File: config.mk
export PLATFORM = ihp-sg13g2
export DESIGN_NAME = seg7_scan_decoder
export DESIGN_NICKNAME = d
export VERILOG_FILES = /design/src/rtl/seg7_pkg.sv /design/src/rtl/seg7_to_bcd.sv /design/src/rtl/seg7_scan_decoder.sv
export SDC_FILE = /design/constraint.sdc
export NUM_CORES = 1
export LEC_CHECK = 0
export BUFFER_PORTS_ARGS = -buffer_cell sg13g2_buf_4
export CAP_MARGIN = 20
export CORE_ASPECT_RATIO = 0.6
export CORE_UTILIZATION = 40
export DETAILED_ROUTE_END_ITERATION = 8
export REMOVE_ABC_BUFFERS = 1
export SYNTH_ARGS = -nofsm -noshare
export SYNTH_HDL_FRONTEND = slang
export SYNTH_SLANG_ARGS = --single-unit
File: constraint.sdc
create_clock -name clk -period 1.5 [get_ports clk]
set_input_delay 0.15 -clock clk [delete_from_list [all_inputs] [get_ports clk]]
set_output_delay 0.15 -clock clk [all_outputs]
set_load 0.02 [all_outputs]
File: src/rtl/seg7_pkg.sv
// Shared constants and types for the 7-segment scan decoder.
package seg7_pkg;

    localparam int unsigned SEG_W = 7;

    // Segment patterns {a,b,c,d,e,f,g}, a = MSB, active-high.
    localparam logic [SEG_W-1:0] SEG_0 = 7'b1111110;
    localparam logic [SEG_W-1:0] SEG_1 = 7'b0110000;
    localparam logic [SEG_W-1:0] SEG_2 = 7'b1101101;
    localparam logic [SEG_W-1:0] SEG_3 = 7'b1111001;
    localparam logic [SEG_W-1:0] SEG_4 = 7'b0110011;
    localparam logic [SEG_W-1:0] SEG_5 = 7'b1011011;
    localparam logic [SEG_W-1:0] SEG_6 = 7'b1011111;
    localparam logic [SEG_W-1:0] SEG_7 = 7'b1110000;
    localparam logic [SEG_W-1:0] SEG_8 = 7'b1111111;
    localparam logic [SEG_W-1:0] SEG_9 = 7'b1111011;

    // Width of the stability counter; enough for STABLE_CNT up to 15.
    localparam int unsigned CNT_W = 4;

    // StScan: still collecting digits. StPend: a full frame waits behind the output register.
    typedef enum logic {
        StScan = 1'b0,
        StPend = 1'b1
    } collector_state_e;

endpackage

File: src/rtl/seg7_to_bcd.sv
// Combinational segment-pattern to BCD lookup; unknown patterns give 4'hF and an error flag.
module seg7_to_bcd
    import seg7_pkg::*;
(
    input  logic [SEG_W-1:0] seg_i,
    output logic [3:0]       bcd_o,
    output logic             err_o
);

    // Inverse of the BCD-to-7-segment encoder.
    always_comb begin
        bcd_o = 4'hF;
        err_o = 1'b0;
        case (seg_i)
            SEG_0:   bcd_o = 4'd0;
            SEG_1:   bcd_o = 4'd1;
            SEG_2:   bcd_o = 4'd2;
            SEG_3:   bcd_o = 4'd3;
            SEG_4:   bcd_o = 4'd4;
            SEG_5:   bcd_o = 4'd5;
            SEG_6:   bcd_o = 4'd6;
            SEG_7:   bcd_o = 4'd7;
            SEG_8:   bcd_o = 4'd8;
            SEG_9:   bcd_o = 4'd9;
            default: begin
                bcd_o = 4'hF;
                err_o = 1'b1;
            end
        endcase
    end

endmodule

File: src/rtl/seg7_scan_decoder.sv
// Captures a multiplexed 7-segment display scan and presents whole decoded frames
// through a valid/ready output register.
module seg7_scan_decoder
    import seg7_pkg::*;
#(
    parameter int unsigned NUM_DIGITS = 4,
    parameter int unsigned STABLE_CNT = 3
) (
    input  logic                    clk,
    input  logic                    rst_n,
    input  logic [SEG_W-1:0]        seg_in,
    input  logic [NUM_DIGITS-1:0]   dig_sel,
    output logic [4*NUM_DIGITS-1:0] bcd_out,
    output logic [NUM_DIGITS-1:0]   err_out,
    output logic                    frame_valid,
    input  logic                    frame_ready
);

    localparam logic [CNT_W-1:0] CntMax = CNT_W'(STABLE_CNT);

    // Input sample registers and the previous sample used for the stability check
    logic [SEG_W-1:0]        seg_q, seg_d;
    logic [NUM_DIGITS-1:0]   sel_q, sel_d;
    logic [SEG_W-1:0]        prev_seg_q, prev_seg_d;
    logic [NUM_DIGITS-1:0]   prev_sel_q, prev_sel_d;
    logic [CNT_W-1:0]        cnt_q, cnt_d;

    // Per-digit slots and captured bits
    logic [4*NUM_DIGITS-1:0] slot_bcd_q, slot_bcd_d;
    logic [NUM_DIGITS-1:0]   slot_err_q, slot_err_d;
    logic [NUM_DIGITS-1:0]   capt_q, capt_d, capt_upd;

    // Output register
    logic [4*NUM_DIGITS-1:0] bcd_out_q, bcd_out_d;
    logic [NUM_DIGITS-1:0]   err_out_q, err_out_d;
    logic                    frame_valid_q, frame_valid_d;

    collector_state_e        state_q, state_d;

    logic                    sample_ok;
    logic                    same_sample;
    logic                    capture;
    logic                    all_capt;
    logic                    out_free;
    logic                    xfer;
    logic [3:0]              dec_bcd;
    logic                    dec_err;

    seg7_to_bcd u_seg7_to_bcd (
        .seg_i (seg_q),
        .bcd_o (dec_bcd),
        .err_o (dec_err)
    );

    // Sample qualification: exactly one digit strobe, and whether it repeats the last sample
    always_comb begin
        sample_ok   = (sel_q != '0) && ((sel_q & (sel_q - NUM_DIGITS'(1))) == '0);
        same_sample = ({sel_q, seg_q} == {prev_sel_q, prev_seg_q});
        seg_d       = seg_in;
        sel_d       = dig_sel;
        prev_seg_d  = seg_q;
        prev_sel_d  = sel_q;
    end

    // Stability counter; a digit is captured only on the cycle the count first hits the target
    always_comb begin
        cnt_d = '0;
        if (sample_ok) begin
            if (same_sample) begin
                cnt_d = (cnt_q == CntMax) ? cnt_q : cnt_q + CNT_W'(1);
            end else begin
                cnt_d = CNT_W'(1);
            end
        end
        capture = sample_ok && (cnt_d == CntMax) && (cnt_q != CntMax);
    end

    // Merge this cycle's capture into the slots so a completing capture transfers immediately
    always_comb begin
        slot_bcd_d = slot_bcd_q;
        slot_err_d = slot_err_q;
        capt_upd   = capt_q;
        for (int i = 0; i < NUM_DIGITS; i++) begin
            if (capture && sel_q[i]) begin
                slot_bcd_d[i*4 +: 4] = dec_bcd;
                slot_err_d[i]        = dec_err;
                capt_upd[i]          = 1'b1;
            end
        end
        all_capt = &capt_upd;
        out_free = !frame_valid_q || frame_ready;
    end

    // Collector next state
    always_comb begin
        state_d = state_q;
        unique case (state_q)
            StScan: if (all_capt && !out_free) state_d = StPend;
            StPend: if (frame_ready) state_d = StScan;
        endcase
    end

    // Collector output: when the slots move into the output register
    always_comb begin
        xfer = 1'b0;
        unique case (state_q)
            StScan: xfer = all_capt && out_free;
            StPend: xfer = frame_ready;
        endcase
    end

    // Output register and captured-bit update
    always_comb begin
        capt_d        = xfer ? '0 : capt_upd;
        bcd_out_d     = xfer ? slot_bcd_d : bcd_out_q;
        err_out_d     = xfer ? slot_err_d : err_out_q;
        frame_valid_d = frame_valid_q;
        if (xfer) begin
            frame_valid_d = 1'b1;
        end else if (frame_ready) begin
            frame_valid_d = 1'b0;
        end
    end

    // Collector state register
    always_ff @(posedge clk or negedge rst_n) begin
        if (!rst_n) begin
            state_q <= StScan;
        end else begin
            state_q <= state_d;
        end
    end

    // Datapath registers
    always_ff @(posedge clk or negedge rst_n) begin
        if (!rst_n) begin
            seg_q         <= '0;
            sel_q         <= '0;
            prev_seg_q    <= '0;
            prev_sel_q    <= '0;
            cnt_q         <= '0;
            slot_bcd_q    <= '0;
            slot_err_q    <= '0;
            capt_q        <= '0;
            bcd_out_q     <= '0;
            err_out_q     <= '0;
            frame_valid_q <= 1'b0;
        end else begin
            seg_q         <= seg_d;
            sel_q         <= sel_d;
            prev_seg_q    <= prev_seg_d;
            prev_sel_q    <= prev_sel_d;
            cnt_q         <= cnt_d;
            slot_bcd_q    <= slot_bcd_d;
            slot_err_q    <= slot_err_d;
            capt_q        <= capt_d;
            bcd_out_q     <= bcd_out_d;
            err_out_q     <= err_out_d;
            frame_valid_q <= frame_valid_d;
        end
    end

    assign bcd_out     = bcd_out_q;
    assign err_out     = err_out_q;
    assign frame_valid = frame_valid_q;

endmodule

==> impl_table.tex, run 1 <==
\begin{tabular}{lr}
\hline
Metric & Value \\
\hline
\multicolumn{2}{l}{\textbf{Global route}} \\
\quad Global-route wire length before repair & 14.9 mm \\
\quad Overall fraction of global-route tracks in use & 0.0584 \\
\quad Antenna violations before repair & 0 \\
\quad Maximum number of pins on one net before global-route repair & 17 \\
\quad Global route total overflow & 0 \\
\quad Number of global-route vias before repair & 2,298 \\
\multicolumn{2}{l}{\textbf{STA}} \\
\quad Unrepaired setup endpoints after global routing & true \\
\quad Worst clock skew on the final layout & 7.45 ps \\
\quad Pins over their fanout limit & 1 \\
\quad Final count of negative-setup-slack endpoints & 47 \\
\quad Period Utilization, post-route & 1.11 \\
\quad Post-route worst setup slack & -171 ps \\
\quad Pin slew with the least headroom to its limit & 246 ps \\
\quad Final hold viol count & 0 \\
\quad Timing-limited maximum frequency & 598 MHz \\
\quad Worst-case headroom to the max-slew limit & 0.902 \\
\quad Slew Viols, Final & 0 \\
\quad Fin crit period & 1670 ps \\
\multicolumn{2}{l}{\textbf{Logic synthesis}} \\
\quad Count of mapped cells out of synthesis & 230 \\
\quad Cell area after synthesis & 5460 sq um \\
\quad Part of the Yosys area used for sequential elements & 0.646 \\
\quad Flip-flop and latch count after synthesis & 72 \\
\quad Post-synth top area cell & dfrbpq\_1 \\
\quad Synthesis warning total & 1 \\
\quad Top area cells in the synthesized netlist & dfrbpq\_1, mux2\_1, xnor2\_1, nor2\_1, a21oi\_1 \\
\quad Fraction of post-synthesis cell area in the top cell type by area & 0.646 \\
\quad Average instance area after synthesis & 23.7 sq um \\
\quad List of most frequent post-synthesis cells & dfrbpq\_1, mux2\_1, nor2\_1 \\
\quad Number of unique standard cell types used by synthesis & 29 \\
\quad Count leader, synth & dfrbpq\_1 \\
\quad Primary FF master, synth & dfrbpq\_1 \\
\multicolumn{2}{l}{\textbf{Die}} \\
\quad Core Region & 13,100 sq um \\
\quad Number of placed I/O pins & 35 \\
\quad Tapcells & 0 \\
\quad Floorplan die width & 186 um \\
\quad Starting Density & 0.418 \\
\quad Vert. Die Dim & 125 um \\
\quad Number of rows in the core area & 23 \\
\quad Die area & 23,300 sq um \\
\multicolumn{2}{l}{\textbf{CTS}} \\
\quad Clock tree root buffer cell & buf\_8 \\
\quad TritonCTS Sinks & 72 \\
\quad Number of levels in the clock H-tree & 4 \\
\quad Clock-pin transition on the worst setup and hold timing paths & 30 ps \\
\quad Total CTS buffers & 17 \\
\quad Worst skew pair latency & 290 ps \\
\quad CTS tree & built \\
\quad Max Root-Sink Buffers & 2 \\
\multicolumn{2}{l}{\textbf{Critical path}} \\
\quad Slowest cell delay on critical path & 180 ps \\
\quad Launching element type of the critical path & flop \\
\quad Total buffers and inverters traversed by the critical path & 10 \\
\quad Stages on the worst setup path & 15 \\
\quad Kind of cell with the highest combined delay on the critical path & buffers and inverters \\
\quad Capture point of the critical path & cnt\_q[1] \\
\quad Worst r2r path cells & 15 \\
\quad Most repeated library cell on the critical path & buf\_1 \\
\quad Reg2Reg Capture Point & cnt\_q[1] \\
\quad R2R Path Start & prev\_seg\_d[2] \\
\quad Ordered cell list for the critical path & xnor2\_1, nand4\_1, nor3\_2, buf\_8, buf\_1, buf\_8, nand2b\_2, buf\_1, buf\_1, buf\_1, buf\_1, buf\_1, buf\_1, buf\_2, nor3\_2 \\
\quad Worst Path Max Fanout & 5 \\
\quad Startpoint-to-endpoint class of the critical path & flop to flop \\
\quad Startpoint of the worst setup timing path & prev\_seg\_d[2] \\
\quad Critical Path End Type & flop \\
\quad Crit path DAT & 1830 ps \\
\quad Setup slack of the most critical reg-to-reg path & -170 ps \\
\quad Worst path required time & 1660 ps \\
\quad Library cell contributing the largest single delay on the critical path & dfrbpq\_2 \\
\multicolumn{2}{l}{\textbf{Status}} \\
\quad Failing checks & fanout limit, setup timing \\
\quad Status & finished with violations \\
\multicolumn{2}{l}{\textbf{Power}} \\
\quad Leakage & 410 nW \\
\quad Maximum vdd ir drop & 8.48 mV \\
\quad Power per cell area & 675 nW/um\^{}2 \\
\multicolumn{2}{l}{\textbf{Placed design}} \\
\quad Port-buffer cells & 34 \\
\quad RD Place Congestion & 0.472 \\
\quad Detailed placer's ending HPWL & 6.65 mm \\
\quad Cells after DPL & 316 \\
\multicolumn{2}{l}{\textbf{Final layout}} \\
\quad Cell Count, Final, Fillers Out & 365 \\
\quad Post-synthesis to final-layout area growth & 40.1\% \\
\quad Fillers & 643 \\
\quad Multi-input combinational cell area & 1810 sq um \\
\quad Number of antenna repair diodes & 0 \\
\quad Total number of nets in the final design & 373 \\
\quad Ratio of cells with drive above 1 in the final layout & 0.222 \\
\quad Sequential Area & 3530 sq um \\
\quad Final Core Density & 0.585 \\
\multicolumn{2}{l}{\textbf{Drt}} \\
\quad DR vias/cell & 5.71 \\
\quad Total vias in the final route & 2,083 \\
\quad DRT Wirelength & 9.22 mm \\
\quad Routed WL per cell & 25.2 um \\
\quad Detail Route Antenna Nets & 0 \\
\quad Total DRC errors in the routed layout & 0 \\
\quad DR pass1 iterations & 4 \\
\quad Detailed router's first-iteration violation count & 184 \\
\multicolumn{2}{l}{\textbf{Min path}} \\
\quad Worst hold-check path type & primary input to async pin \\
\multicolumn{2}{l}{\textbf{Run}} \\
\quad Number of maximum-capacitance constraint violations & 0 \\
\hline
\end{tabular}
[state kept, by name (all words and copies together) (netlist names)]
name / count
bcd_out: 16
capt_q: 4
slot_err_q: 4
slot_bcd_q: 16
cnt_q: 4
prev_sel_q: 4
err_out: 4
prev_sel_d: 4
state_q: 1
prev_seg_q: 7
frame_valid: 1
prev_seg_d: 7
[layout by cell type (no fill, tap or decap), drive strengths merged, types with 2 or more instances in the layout]
master / n
nand2b: 3
a21o: 2
nor2b: 3
nor3: 5
nor2: 16
or3: 4
or2: 5
nand4: 5
mux2: 42
nand3: 8
a21oi: 13
o21ai: 4
or4: 2
dlygate4sd3: 12
dfrbpq: 72
and2: 4
nor4: 3
buf: 122
nand2: 3
and4: 2
inv: 20
xnor2: 12
[repair_timing]
item,in CTS,in global routing
hold endpoints to repair,12,0
cloned,0,0
setup buffers,10,3
endpoints found under the setup margin,45,49
hold buffers,12,0
pin swaps,8,7
resized for setup,9,10
[report_power, final]
group | switching, W | internal [W]
clock | 0.000644 | 0.00161
combinational | 0.000107 | 0.000116
sequential | 0.0000189 | 0.00266
total | 0.000771 | 0.00439
[metrics by stage]
| stage | power, W | TNS (ps) | cell area, sq um | setup slack (ps) | hold WS, ps |
|---|---|---|---|---|---|
| 2_1_floorplan | 0.00278 | -5850 | 5360 | -269 | 182 |
| 3_3_place_gp | 0.00289 | -4820 | 6440 | -197 | 225 |
| 3_5_place_dp | 0.00289 | -5910 | 6440 | -244 | 224 |
| 4_1_cts | 0.00519 | -3520 | 7560 | -155 | 55.5 |
| 5_1_grt | 0.00531 | -10740 | 7650 | -305 | 56.7 |
| 6_report | 0.00516 | -4000 | 7650 | -171 | 60.6 |
[cell type report]
type / instances / share of cell area
flip-flops and latches: 72 / 0.462
multi-input cells: 139 / 0.237
repair buffers: 117 / 0.189
clock buffers: 17 / 0.0980
inverters: 12 / 0.00854
clock inverters: 8 / 0.00570
[per-layer routing]
metal | GRT usage | routed length [um] | vias to the layer above
Metal1 | - | - | 1126
Metal2 | 0.125 | 4340 | 933
Metal3 | 0.109 | 4760 | 24
Metal4 | 0 | 116 | 0
Metal5 | 0 | 0 | -
[kinds of logic after synthesis]
| group | count (synthesis) | share of synthesized area |
|---|---|---|
| DFF | 72 | 0.646 |
| and+or+nand+nor | 64 | 0.113 |
| muxes | 42 | 0.140 |
| AOI/OAI and AO/OA | 20 | 0.0366 |
| buffers and inverters | 19 | 0.0303 |
| xor gates and xnor gates | 13 | 0.0346 |
[worst min path at each step]
stage             startpoint             end  cells after the start
3_3_place_gp   prev_sel_d[1]   prev_sel_q[1]                      0
2_1_floorplan      seg_in[0]   prev_seg_d[0]                      0
6_report               rst_n  slot_bcd_q[11]                      1
3_5_place_dp   prev_sel_d[1]   prev_sel_q[1]                      0
5_1_grt                rst_n  slot_bcd_q[15]                      1
4_1_cts                rst_n  slot_bcd_q[11]                      1
Power figures use the tool's default switching activity.
==> run 2, diff against run 1 <==
==> constraint.sdc (replaced) <==
create_clock -name clk -period 1.5 [get_ports clk]
set_input_delay 0.075 -clock clk [delete_from_list [all_inputs] [get_ports clk]]
set_output_delay 0.075 -clock clk [all_outputs]
set_load 0.02 [all_outputs]
==> run 2 against run 1 <==
Compared with the run above:
- combinational power about the same
- first-iteration DRC count down 1.6%
- the flow still finishes with violations (fanout limit, setup timing)
- core utilization grew 0.13 points
==> impl_table.tex, run 2 (same netlist as run 1, synthesis figures left out) <==
\begin{tabular}{lr}
\hline
Metric & Value \\
\hline
\multicolumn{2}{l}{\textbf{Drt}} \\
\quad Detailed router's first-iteration violation count & 181 (was 184) \\
\quad DRT Wirelength & 9.20 mm (was 9.22 mm) \\
\quad Total DRC errors in the routed layout & 0 (unchanged) \\
\quad DR vias/cell & 5.69 (was 5.71) \\
\quad DR pass1 iterations & 4 (unchanged) \\
\quad Routed WL per cell & 25.1 um (was 25.2 um) \\
\quad Detail Route Antenna Nets & 0 (unchanged) \\
\quad Total vias in the final route & 2,083 (unchanged) \\
\multicolumn{2}{l}{\textbf{Placed design}} \\
\quad Detailed placer's ending HPWL & 6.65 mm (unchanged) \\
\quad Port-buffer cells & 34 (unchanged) \\
\quad Area after DPL & 6440 sq um (unchanged) \\
\quad Worst-case setup slack after placement & -244 ps (unchanged) \\
\quad Cells after DPL & 316 (unchanged) \\
\quad RD Place Congestion & 0.472 (unchanged) \\
\multicolumn{2}{l}{\textbf{STA}} \\
\quad Worst-case headroom to the max-slew limit & 0.898 (was 0.902) \\
\quad Pins over their fanout limit & 1 (unchanged) \\
\quad Worst clock skew on the final layout & 7.70 ps (was 7.45 ps) \\
\quad Pin slew with the least headroom to its limit & 255 ps (was 246 ps) \\
\quad Fin crit period & 1670 ps (about the same) \\
\quad Timing-limited maximum frequency & 598 MHz (about the same) \\
\quad Final count of negative-setup-slack endpoints & 47 (unchanged) \\
\quad Slew Viols, Final & 0 (unchanged) \\
\quad Unrepaired setup endpoints after global routing & true (unchanged) \\
\quad Post-route worst setup slack & -171 ps (about the same) \\
\quad Period Utilization, post-route & 1.11 (about the same) \\
\quad Final hold viol count & 0 (unchanged) \\
\multicolumn{2}{l}{\textbf{Final layout}} \\
\quad Number of antenna repair diodes & 0 (unchanged) \\
\quad Most common library cell in the layout ignoring fill and taps & dfrbpq\_1 (unchanged) \\
\quad Cell Count, Final, Fillers Out & 366 (was 365) \\
\quad Final Core Density & 0.587 (was 0.585) \\
\quad Finished Cell Area & 7660 sq um (was 7650 sq um) \\
\quad Ratio of cells with drive above 1 in the final layout & 0.221 (was 0.222) \\
\quad Most used cells in the layout excluding fill and tap cells & dfrbpq\_1, buf\_1, mux2\_1 (unchanged) \\
\quad Post-synthesis to final-layout area growth & 40.4\% (was 40.1\%) \\
\quad Total number of nets in the final design & 374 (was 373) \\
\multicolumn{2}{l}{\textbf{Critical path}} \\
\quad Worst path required time & 1660 ps (about the same) \\
\quad Critical Path End Type & flop (unchanged) \\
\quad Library cell contributing the largest single delay on the critical path & dfrbpq\_2 (unchanged) \\
\quad Startpoint of the worst setup timing path & prev\_seg\_d[2] (unchanged) \\
\quad Startpoint-to-endpoint class of the critical path & flop to flop (unchanged) \\
\quad Launching element type of the critical path & flop (unchanged) \\
\quad Worst r2r path cells & 15 (unchanged) \\
\quad Crit path DAT & 1830 ps (about the same) \\
\quad Most repeated library cell on the critical path & buf\_1 (unchanged) \\
\quad Ordered cell list for the critical path & xnor2\_1, nand4\_1, nor3\_2, buf\_8, buf\_1, buf\_8, nand2b\_2, buf\_1, buf\_1, buf\_1, buf\_1, buf\_1, buf\_1, buf\_2, nor3\_2 (unchanged) \\
\quad R2R Path Start & prev\_seg\_d[2] (unchanged) \\
\quad Worst Path Max Fanout & 5 (unchanged) \\
\quad Slowest cell delay on critical path & 180 ps (about the same) \\
\multicolumn{2}{l}{\textbf{Min path}} \\
\quad Worst hold-check path type & flop to flop (was primary input to async pin) \\
\quad HP Start & prev\_sel\_d[1] \\
\quad Cells on Worst Hold Path & 0 \\
\multicolumn{2}{l}{\textbf{CTS}} \\
\quad Clock tree root buffer cell & buf\_8 (unchanged) \\
\quad Max Root-Sink Buffers & 2 (unchanged) \\
\quad Clock-pin transition on the worst setup and hold timing paths & 30 ps (about the same) \\
\quad Number of levels in the clock H-tree & 4 (unchanged) \\
\quad Total CTS buffers & 17 (unchanged) \\
\quad CTS tree & built (unchanged) \\
\quad Worst skew pair latency & 290 ps (about the same) \\
\quad TritonCTS Sinks & 72 (unchanged) \\
\multicolumn{2}{l}{\textbf{Power}} \\
\quad Leakage & 409 nW (was 410 nW) \\
\quad Total Power & 0.00516 W (about the same) \\
\quad Maximum vdd ir drop & 8.48 mV (about the same) \\
\quad Power per cell area & 674 nW/um\^{}2 (was 675 nW/um\^{}2) \\
\multicolumn{2}{l}{\textbf{Global route}} \\
\quad Overall fraction of global-route tracks in use & 0.0584 (about the same) \\
\quad Global route total overflow & 0 (unchanged) \\
\quad Antenna violations before repair & 0 (unchanged) \\
\quad Number of global-route vias before repair & 2,305 (was 2,298) \\
\quad Global-route wire length before repair & 14.9 mm (unchanged) \\
\quad Maximum number of pins on one net before global-route repair & 17 (unchanged) \\
\multicolumn{2}{l}{\textbf{Die}} \\
\quad Core Region & 13,100 sq um (unchanged) \\
\quad Die area & 23,300 sq um (unchanged) \\
\quad Number of placed I/O pins & 35 (unchanged) \\
\quad Starting Density & 0.418 (unchanged) \\
\quad Tapcells & 0 (unchanged) \\
\quad Vert. Die Dim & 125 um (unchanged) \\
\quad Floorplan die width & 186 um (unchanged) \\
\quad Number of rows in the core area & 23 (unchanged) \\
\multicolumn{2}{l}{\textbf{Status}} \\
\quad Failing checks & fanout limit, setup timing (unchanged) \\
\quad Status & finished with violations (unchanged) \\
\multicolumn{2}{l}{\textbf{Run}} \\
\quad Number of maximum-capacitance constraint violations & 0 (unchanged) \\
\hline
\end{tabular}
-- run 2: cell count changes in the layout (fill, tap and decap cells not counted) --
| cell | before | now |
|---|---|---|
| dlygate4sd3_1 | 12 | 13 |
-- run 2: final timing paths --
check | endpoint | slack, ps
worst max-delay path | cnt_q[1] | -170
worst min-delay path | prev_sel_q[1] | 230
worst max register to register | cnt_q[1] | -170
worst min register to register | prev_sel_q[1] | 230
max in group asynchronous | slot_err_q[3] | 640
min in group asynchronous | slot_bcd_q[11] | 370
-- run 2: repair_timing --
item / in CTS / in global routing
pin swaps: 8 / 7
endpoints found under the setup margin: 45 / 49
setup buffers: 10 / 3
hold endpoints to repair: 14 / 0
gates resized for setup: 9 / 10
hold buffers: 13 / 0
-- run 2: layer usage --
metal	vias to the layer above	global-route usage	wire (um)	part of all wire
Metal1	1128	-	-	-
Metal2	931	0.125	4340	0.47
Metal3	24	0.109	4740	0.52
Metal4	0	0	116	0.013
Metal5	-	0	0	0
-- run 2: final cells by class --
| type | count | area [sq um] |
|---|---|---|
| Multi-Input combinational cell | 139 | 1810 |
| Sequential cell | 72 | 3530 |
| Clock inverter | 8 | 43.5 |
| Clock buffer | 17 | 749 |
| Fill cell | 642 | 5400 |
| Timing Repair Buffer | 118 | 1460 |
| Inverter | 12 | 65.3 |
-- run 2: per-stage QoR --
step / setup TNS (ps) / hold slack (ps)
after detailed placement: -5910 / 167
after global routing: -10740 / 219
after global placement: -4820 / 168
final: -3990 / 229
after CTS: -3520 / 232
after floorplan: -5850 / 107
-- run 2: critical path, delay by kind of cell (launching register included) --
kind          cells  cell delay [ps]
xor+xnor          1              150
flops             1              180
buf+inv          10              740
simple gates      4              450
-- run 2: power by group --
group / internal, W / switching, W
logic: 0.000117 / 0.000108
registers: 0.00266 / 0.0000189
clock network: 0.00161 / 0.000646
==> run 3, diff against run 2 <==
--- a/config.mk
+++ b/config.mk
@@ -9,8 +9,10 @@
 export CAP_MARGIN = 20
 export CORE_ASPECT_RATIO = 0.6
 export CORE_UTILIZATION = 40
+export CTS_CLUSTER_DIAMETER = 50
 export DETAILED_ROUTE_END_ITERATION = 8
 export REMOVE_ABC_BUFFERS = 1
+export SLEW_MARGIN = 20
 export SYNTH_ARGS = -nofsm -noshare
 export SYNTH_HDL_FRONTEND = slang
 export SYNTH_SLANG_ARGS = --single-unit
==> constraint.sdc (replaced) <==
create_clock -name clk -period 2.15 [get_ports clk]
set_input_delay 0.1075 -clock clk [delete_from_list [all_inputs] [get_ports clk]]
set_output_delay 0.1075 -clock clk [all_outputs]
set_load 0.02 [all_outputs]
==> run 3 against run 2 <==
Compared with the run above:
- the run ends with fanout limit unresolved
- clock skew decreased by 1.5 ps
- flip-flop and latch count is the same
- register-to-register slack improved by 450 ps
- non-clock buffer count fell by 52
- critical path depth down 7
- combinational power decreased by 48%
- critical path type unchanged
- largest power group unchanged
==> impl_table.tex, run 3 (same netlist as run 1, synthesis figures left out) <==
\begin{tabular}{lr}
\hline
Metric & Value \\
\hline
\multicolumn{2}{l}{\textbf{Global route}} \\
\quad Number of global-route vias before repair & 2,183 (was 2,305) \\
\quad Maximum number of pins on one net before global-route repair & 17 (unchanged) \\
\quad Overall fraction of global-route tracks in use & 0.0553 (was 0.0584) \\
\quad Antenna violations before repair & 0 (unchanged) \\
\quad Global-route wire length before repair & 14.0 mm (was 14.9 mm) \\
\quad Global route total overflow & 0 (unchanged) \\
\multicolumn{2}{l}{\textbf{Status}} \\
\quad Failing checks & fanout limit (was fanout limit, setup timing) \\
\quad Status & finished with violations (unchanged) \\
\multicolumn{2}{l}{\textbf{Critical path}} \\
\quad Library cell contributing the largest single delay on the critical path & or4\_1 (was dfrbpq\_2) \\
\quad Worst Path Max Fanout & 8 (was 5) \\
\quad Startpoint-to-endpoint class of the critical path & flop to flop (unchanged) \\
\quad Critical Path End Type & flop (unchanged) \\
\quad Worst r2r path cells & 8 (was 15) \\
\quad Launching element type of the critical path & flop (unchanged) \\
\quad Ordered cell list for the critical path & xnor2\_1, nand4\_1, nor3\_2, a21oi\_1, or4\_1, a21oi\_2, buf\_2, mux2\_1 (was xnor2\_1, nand4\_1, nor3\_2, buf\_8, buf\_1, buf\_8, nand2b\_2, buf\_1, buf\_1, buf\_1, buf\_1, buf\_1, buf\_1, buf\_2, nor3\_2) \\
\quad R2R Path Start & prev\_sel\_d[3] (was prev\_seg\_d[2]) \\
\quad Slowest cell delay on critical path & 260 ps (was 180 ps) \\
\quad Worst path required time & 2330 ps (was 1660 ps) \\
\quad Crit path DAT & 2040 ps (was 1830 ps) \\
\quad Reg2Reg Capture Point & bcd\_out[13] (was cnt\_q[1]) \\
\quad Setup slack of the most critical reg-to-reg path & 280 ps (was -170 ps) \\
\multicolumn{2}{l}{\textbf{Drt}} \\
\quad DR pass1 iterations & 4 (unchanged) \\
\quad Detail Route Antenna Nets & 0 (unchanged) \\
\quad DR vias/cell & 6.04 (was 5.69) \\
\quad Total vias in the final route & 1,896 (was 2,083) \\
\quad Routed length on Metal2 & 4.02 mm (was 4.34 mm) \\
\quad Detailed router's first-iteration violation count & 90 (was 181) \\
\quad Metal4 wire len & 36 um (was 116 um) \\
\quad Routed WL per cell & 27.0 um (was 25.1 um) \\
\quad Total DRC errors in the routed layout & 0 (unchanged) \\
\quad Max layer used & Metal4 (unchanged) \\
\quad DRT Wirelength & 8.47 mm (was 9.20 mm) \\
\quad Metal3 routed wirelength & 4.40 mm (was 4.74 mm) \\
\multicolumn{2}{l}{\textbf{STA}} \\
\quad Worst clock skew on the final layout & 6.17 ps (was 7.70 ps) \\
\quad Final hold viol count & 0 (unchanged) \\
\quad Setup TNS Final & 0 ps (was -3990 ps) \\
\quad Pin slew with the least headroom to its limit & 222 ps (was 255 ps) \\
\quad Timing-limited maximum frequency & 535 MHz (was 598 MHz) \\
\quad Pins over their fanout limit & 1 (unchanged) \\
\quad Slew Viols, Final & 0 (unchanged) \\
\quad Final count of negative-setup-slack endpoints & 0 (was 47) \\
\quad Worst-case headroom to the max-slew limit & 0.911 (was 0.898) \\
\quad Unrepaired setup endpoints after global routing & false (was true) \\
\quad Fin crit period & 1870 ps (was 1670 ps) \\
\quad Period Utilization, post-route & 0.869 (was 1.11) \\
\multicolumn{2}{l}{\textbf{Final layout}} \\
\quad Finished Cell Area & 7020 sq um (was 7660 sq um) \\
\quad Fillers & 676 (was 642) \\
\quad Most used cells in the layout excluding fill and tap cells & dfrbpq\_1, mux2\_1, buf\_4 (was dfrbpq\_1, buf\_1, mux2\_1) \\
\quad Ratio of cells with drive above 1 in the final layout & 0.194 (was 0.221) \\
\quad Sequential Area & 3530 sq um (about the same) \\
\quad Most common library cell in the layout ignoring fill and taps & dfrbpq\_1 (unchanged) \\
\quad Number of antenna repair diodes & 0 (unchanged) \\
\quad Total number of nets in the final design & 322 (was 374) \\
\quad Multi-input combinational cell area & 1770 sq um (was 1810 sq um) \\
\quad Post-synthesis to final-layout area growth & 28.6\% (was 40.4\%) \\
\multicolumn{2}{l}{\textbf{Min path}} \\
\quad HP Start & prev\_seg\_d[1] (was prev\_sel\_d[1]) \\
\quad Cells on Worst Hold Path & 0 (unchanged) \\
\quad Worst hold-check path type & flop to flop (unchanged) \\
\quad Endpoint, Worst Hold & prev\_seg\_q[1] (was prev\_sel\_q[1]) \\
\multicolumn{2}{l}{\textbf{Die}} \\
\quad Number of placed I/O pins & 35 (unchanged) \\
\quad Die area & 23,300 sq um (unchanged) \\
\quad Core Region & 13,100 sq um (unchanged) \\
\quad Floorplan die width & 186 um (unchanged) \\
\quad Tapcells & 0 (unchanged) \\
\quad Vert. Die Dim & 125 um (unchanged) \\
\quad Number of rows in the core area & 23 (unchanged) \\
\quad Starting Density & 0.418 (unchanged) \\
\multicolumn{2}{l}{\textbf{Placed design}} \\
\quad RD Place Congestion & 0.470 (was 0.472) \\
\quad Area after DPL & 6010 sq um (was 6440 sq um) \\
\quad Port-buffer cells & 34 (unchanged) \\
\quad Detailed placer's ending HPWL & 6.16 mm (was 6.65 mm) \\
\multicolumn{2}{l}{\textbf{CTS}} \\
\quad Total CTS buffers & 17 (unchanged) \\
\quad Number of gates resized after CTS & 0 (was 9) \\
\quad Number of levels in the clock H-tree & 4 (unchanged) \\
\quad Worst skew pair latency & 290 ps (about the same) \\
\quad Postcts setup bufs & 0 (was 10) \\
\quad Clock-pin transition on the worst setup and hold timing paths & 30 ps (about the same) \\
\quad Clock tree root buffer cell & buf\_8 (unchanged) \\
\quad TritonCTS Sinks & 72 (unchanged) \\
\quad Max Root-Sink Buffers & 2 (unchanged) \\
\quad CTS tree & built (unchanged) \\
\multicolumn{2}{l}{\textbf{Power}} \\
\quad Leakage & 437 nW (was 409 nW) \\
\quad Power per cell area & 509 nW/um\^{}2 (was 674 nW/um\^{}2) \\
\quad Maximum vdd ir drop & 7.09 mV (was 8.48 mV) \\
\multicolumn{2}{l}{\textbf{Run}} \\
\quad Number of maximum-capacitance constraint violations & 0 (unchanged) \\
\hline
\end{tabular}
-- run 3: changes by cell type in the layout (fill, tap and decap cells not counted), sizes merged --
cell and delta:
buf -52
-- run 3: worst max-delay path by stage --
stage,start,end,slack [ps],cells past startpoint
final,prev_sel_d[3],bcd_out[13],280,8
after floorplan,prev_seg_d[5],bcd_out[0],380,7
after global placement,prev_sel_d[3],bcd_out[13],250,8
after detailed placement,prev_sel_d[3],err_out[0],270,8
after global routing,prev_sel_d[3],bcd_out[13],50,8
after CTS,prev_sel_d[3],bcd_out[13],250,8
-- run 3: report_power, final --
part	internal [W]	switching, W	total, W
Clock	0.00112	0.000457	0.00158
Sequential	0.00186	0.0000162	0.00187
Combinational	0.0000586	0.0000591	0.000118
Total	0.00304	0.000533	0.00357
-- run 3: worst max-delay path, delay by kind of cell (launching register included) --
family                    cells  cell delay [ps]
xor gates and xnor gates      1              160
and+or+nand+nor               3              710
buffers and inverters         1              180
DFF                           1              240
AOI/OAI and AO/OA             2              280
muxes                         1              180
-- run 3: area by class of cell --
| cell class | instances | share of cell area |
|---|---|---|
| clock buffers | 17 | 0.107 |
| clock inverters | 8 | 0.00621 |
| inverters | 12 | 0.00931 |
| multi-input cells | 139 | 0.252 |
| flip-flops and latches | 72 | 0.503 |
| repair buffers | 66 | 0.123 |
-- run 3: routing by layer --
metal	vias to the layer above	track usage
Metal1	1018	-
Metal2	863	0.117
Metal3	15	0.104
Metal4	0	0
Metal5	-	0
-- run 3: through the flow --
step	cells	hold slack (ps)	power, W	setup slack [ps]	util
after floorplan	223	140	0.00194	381	-
after global placement	276	199	0.00199	252	0.460
after detailed placement	276	200	0.00199	267	0.460
after CTS	314	243	0.00360	251	0.537
after global routing	314	249	0.00367	51.2	0.537
final	314	247	0.00357	282	0.537
-- run 3: timing repair --
action / in CTS / in global routing
setup endpoints to repair: 0 / 0
hold buffers: 13 / 0
hold endpoints to repair: 15 / 0
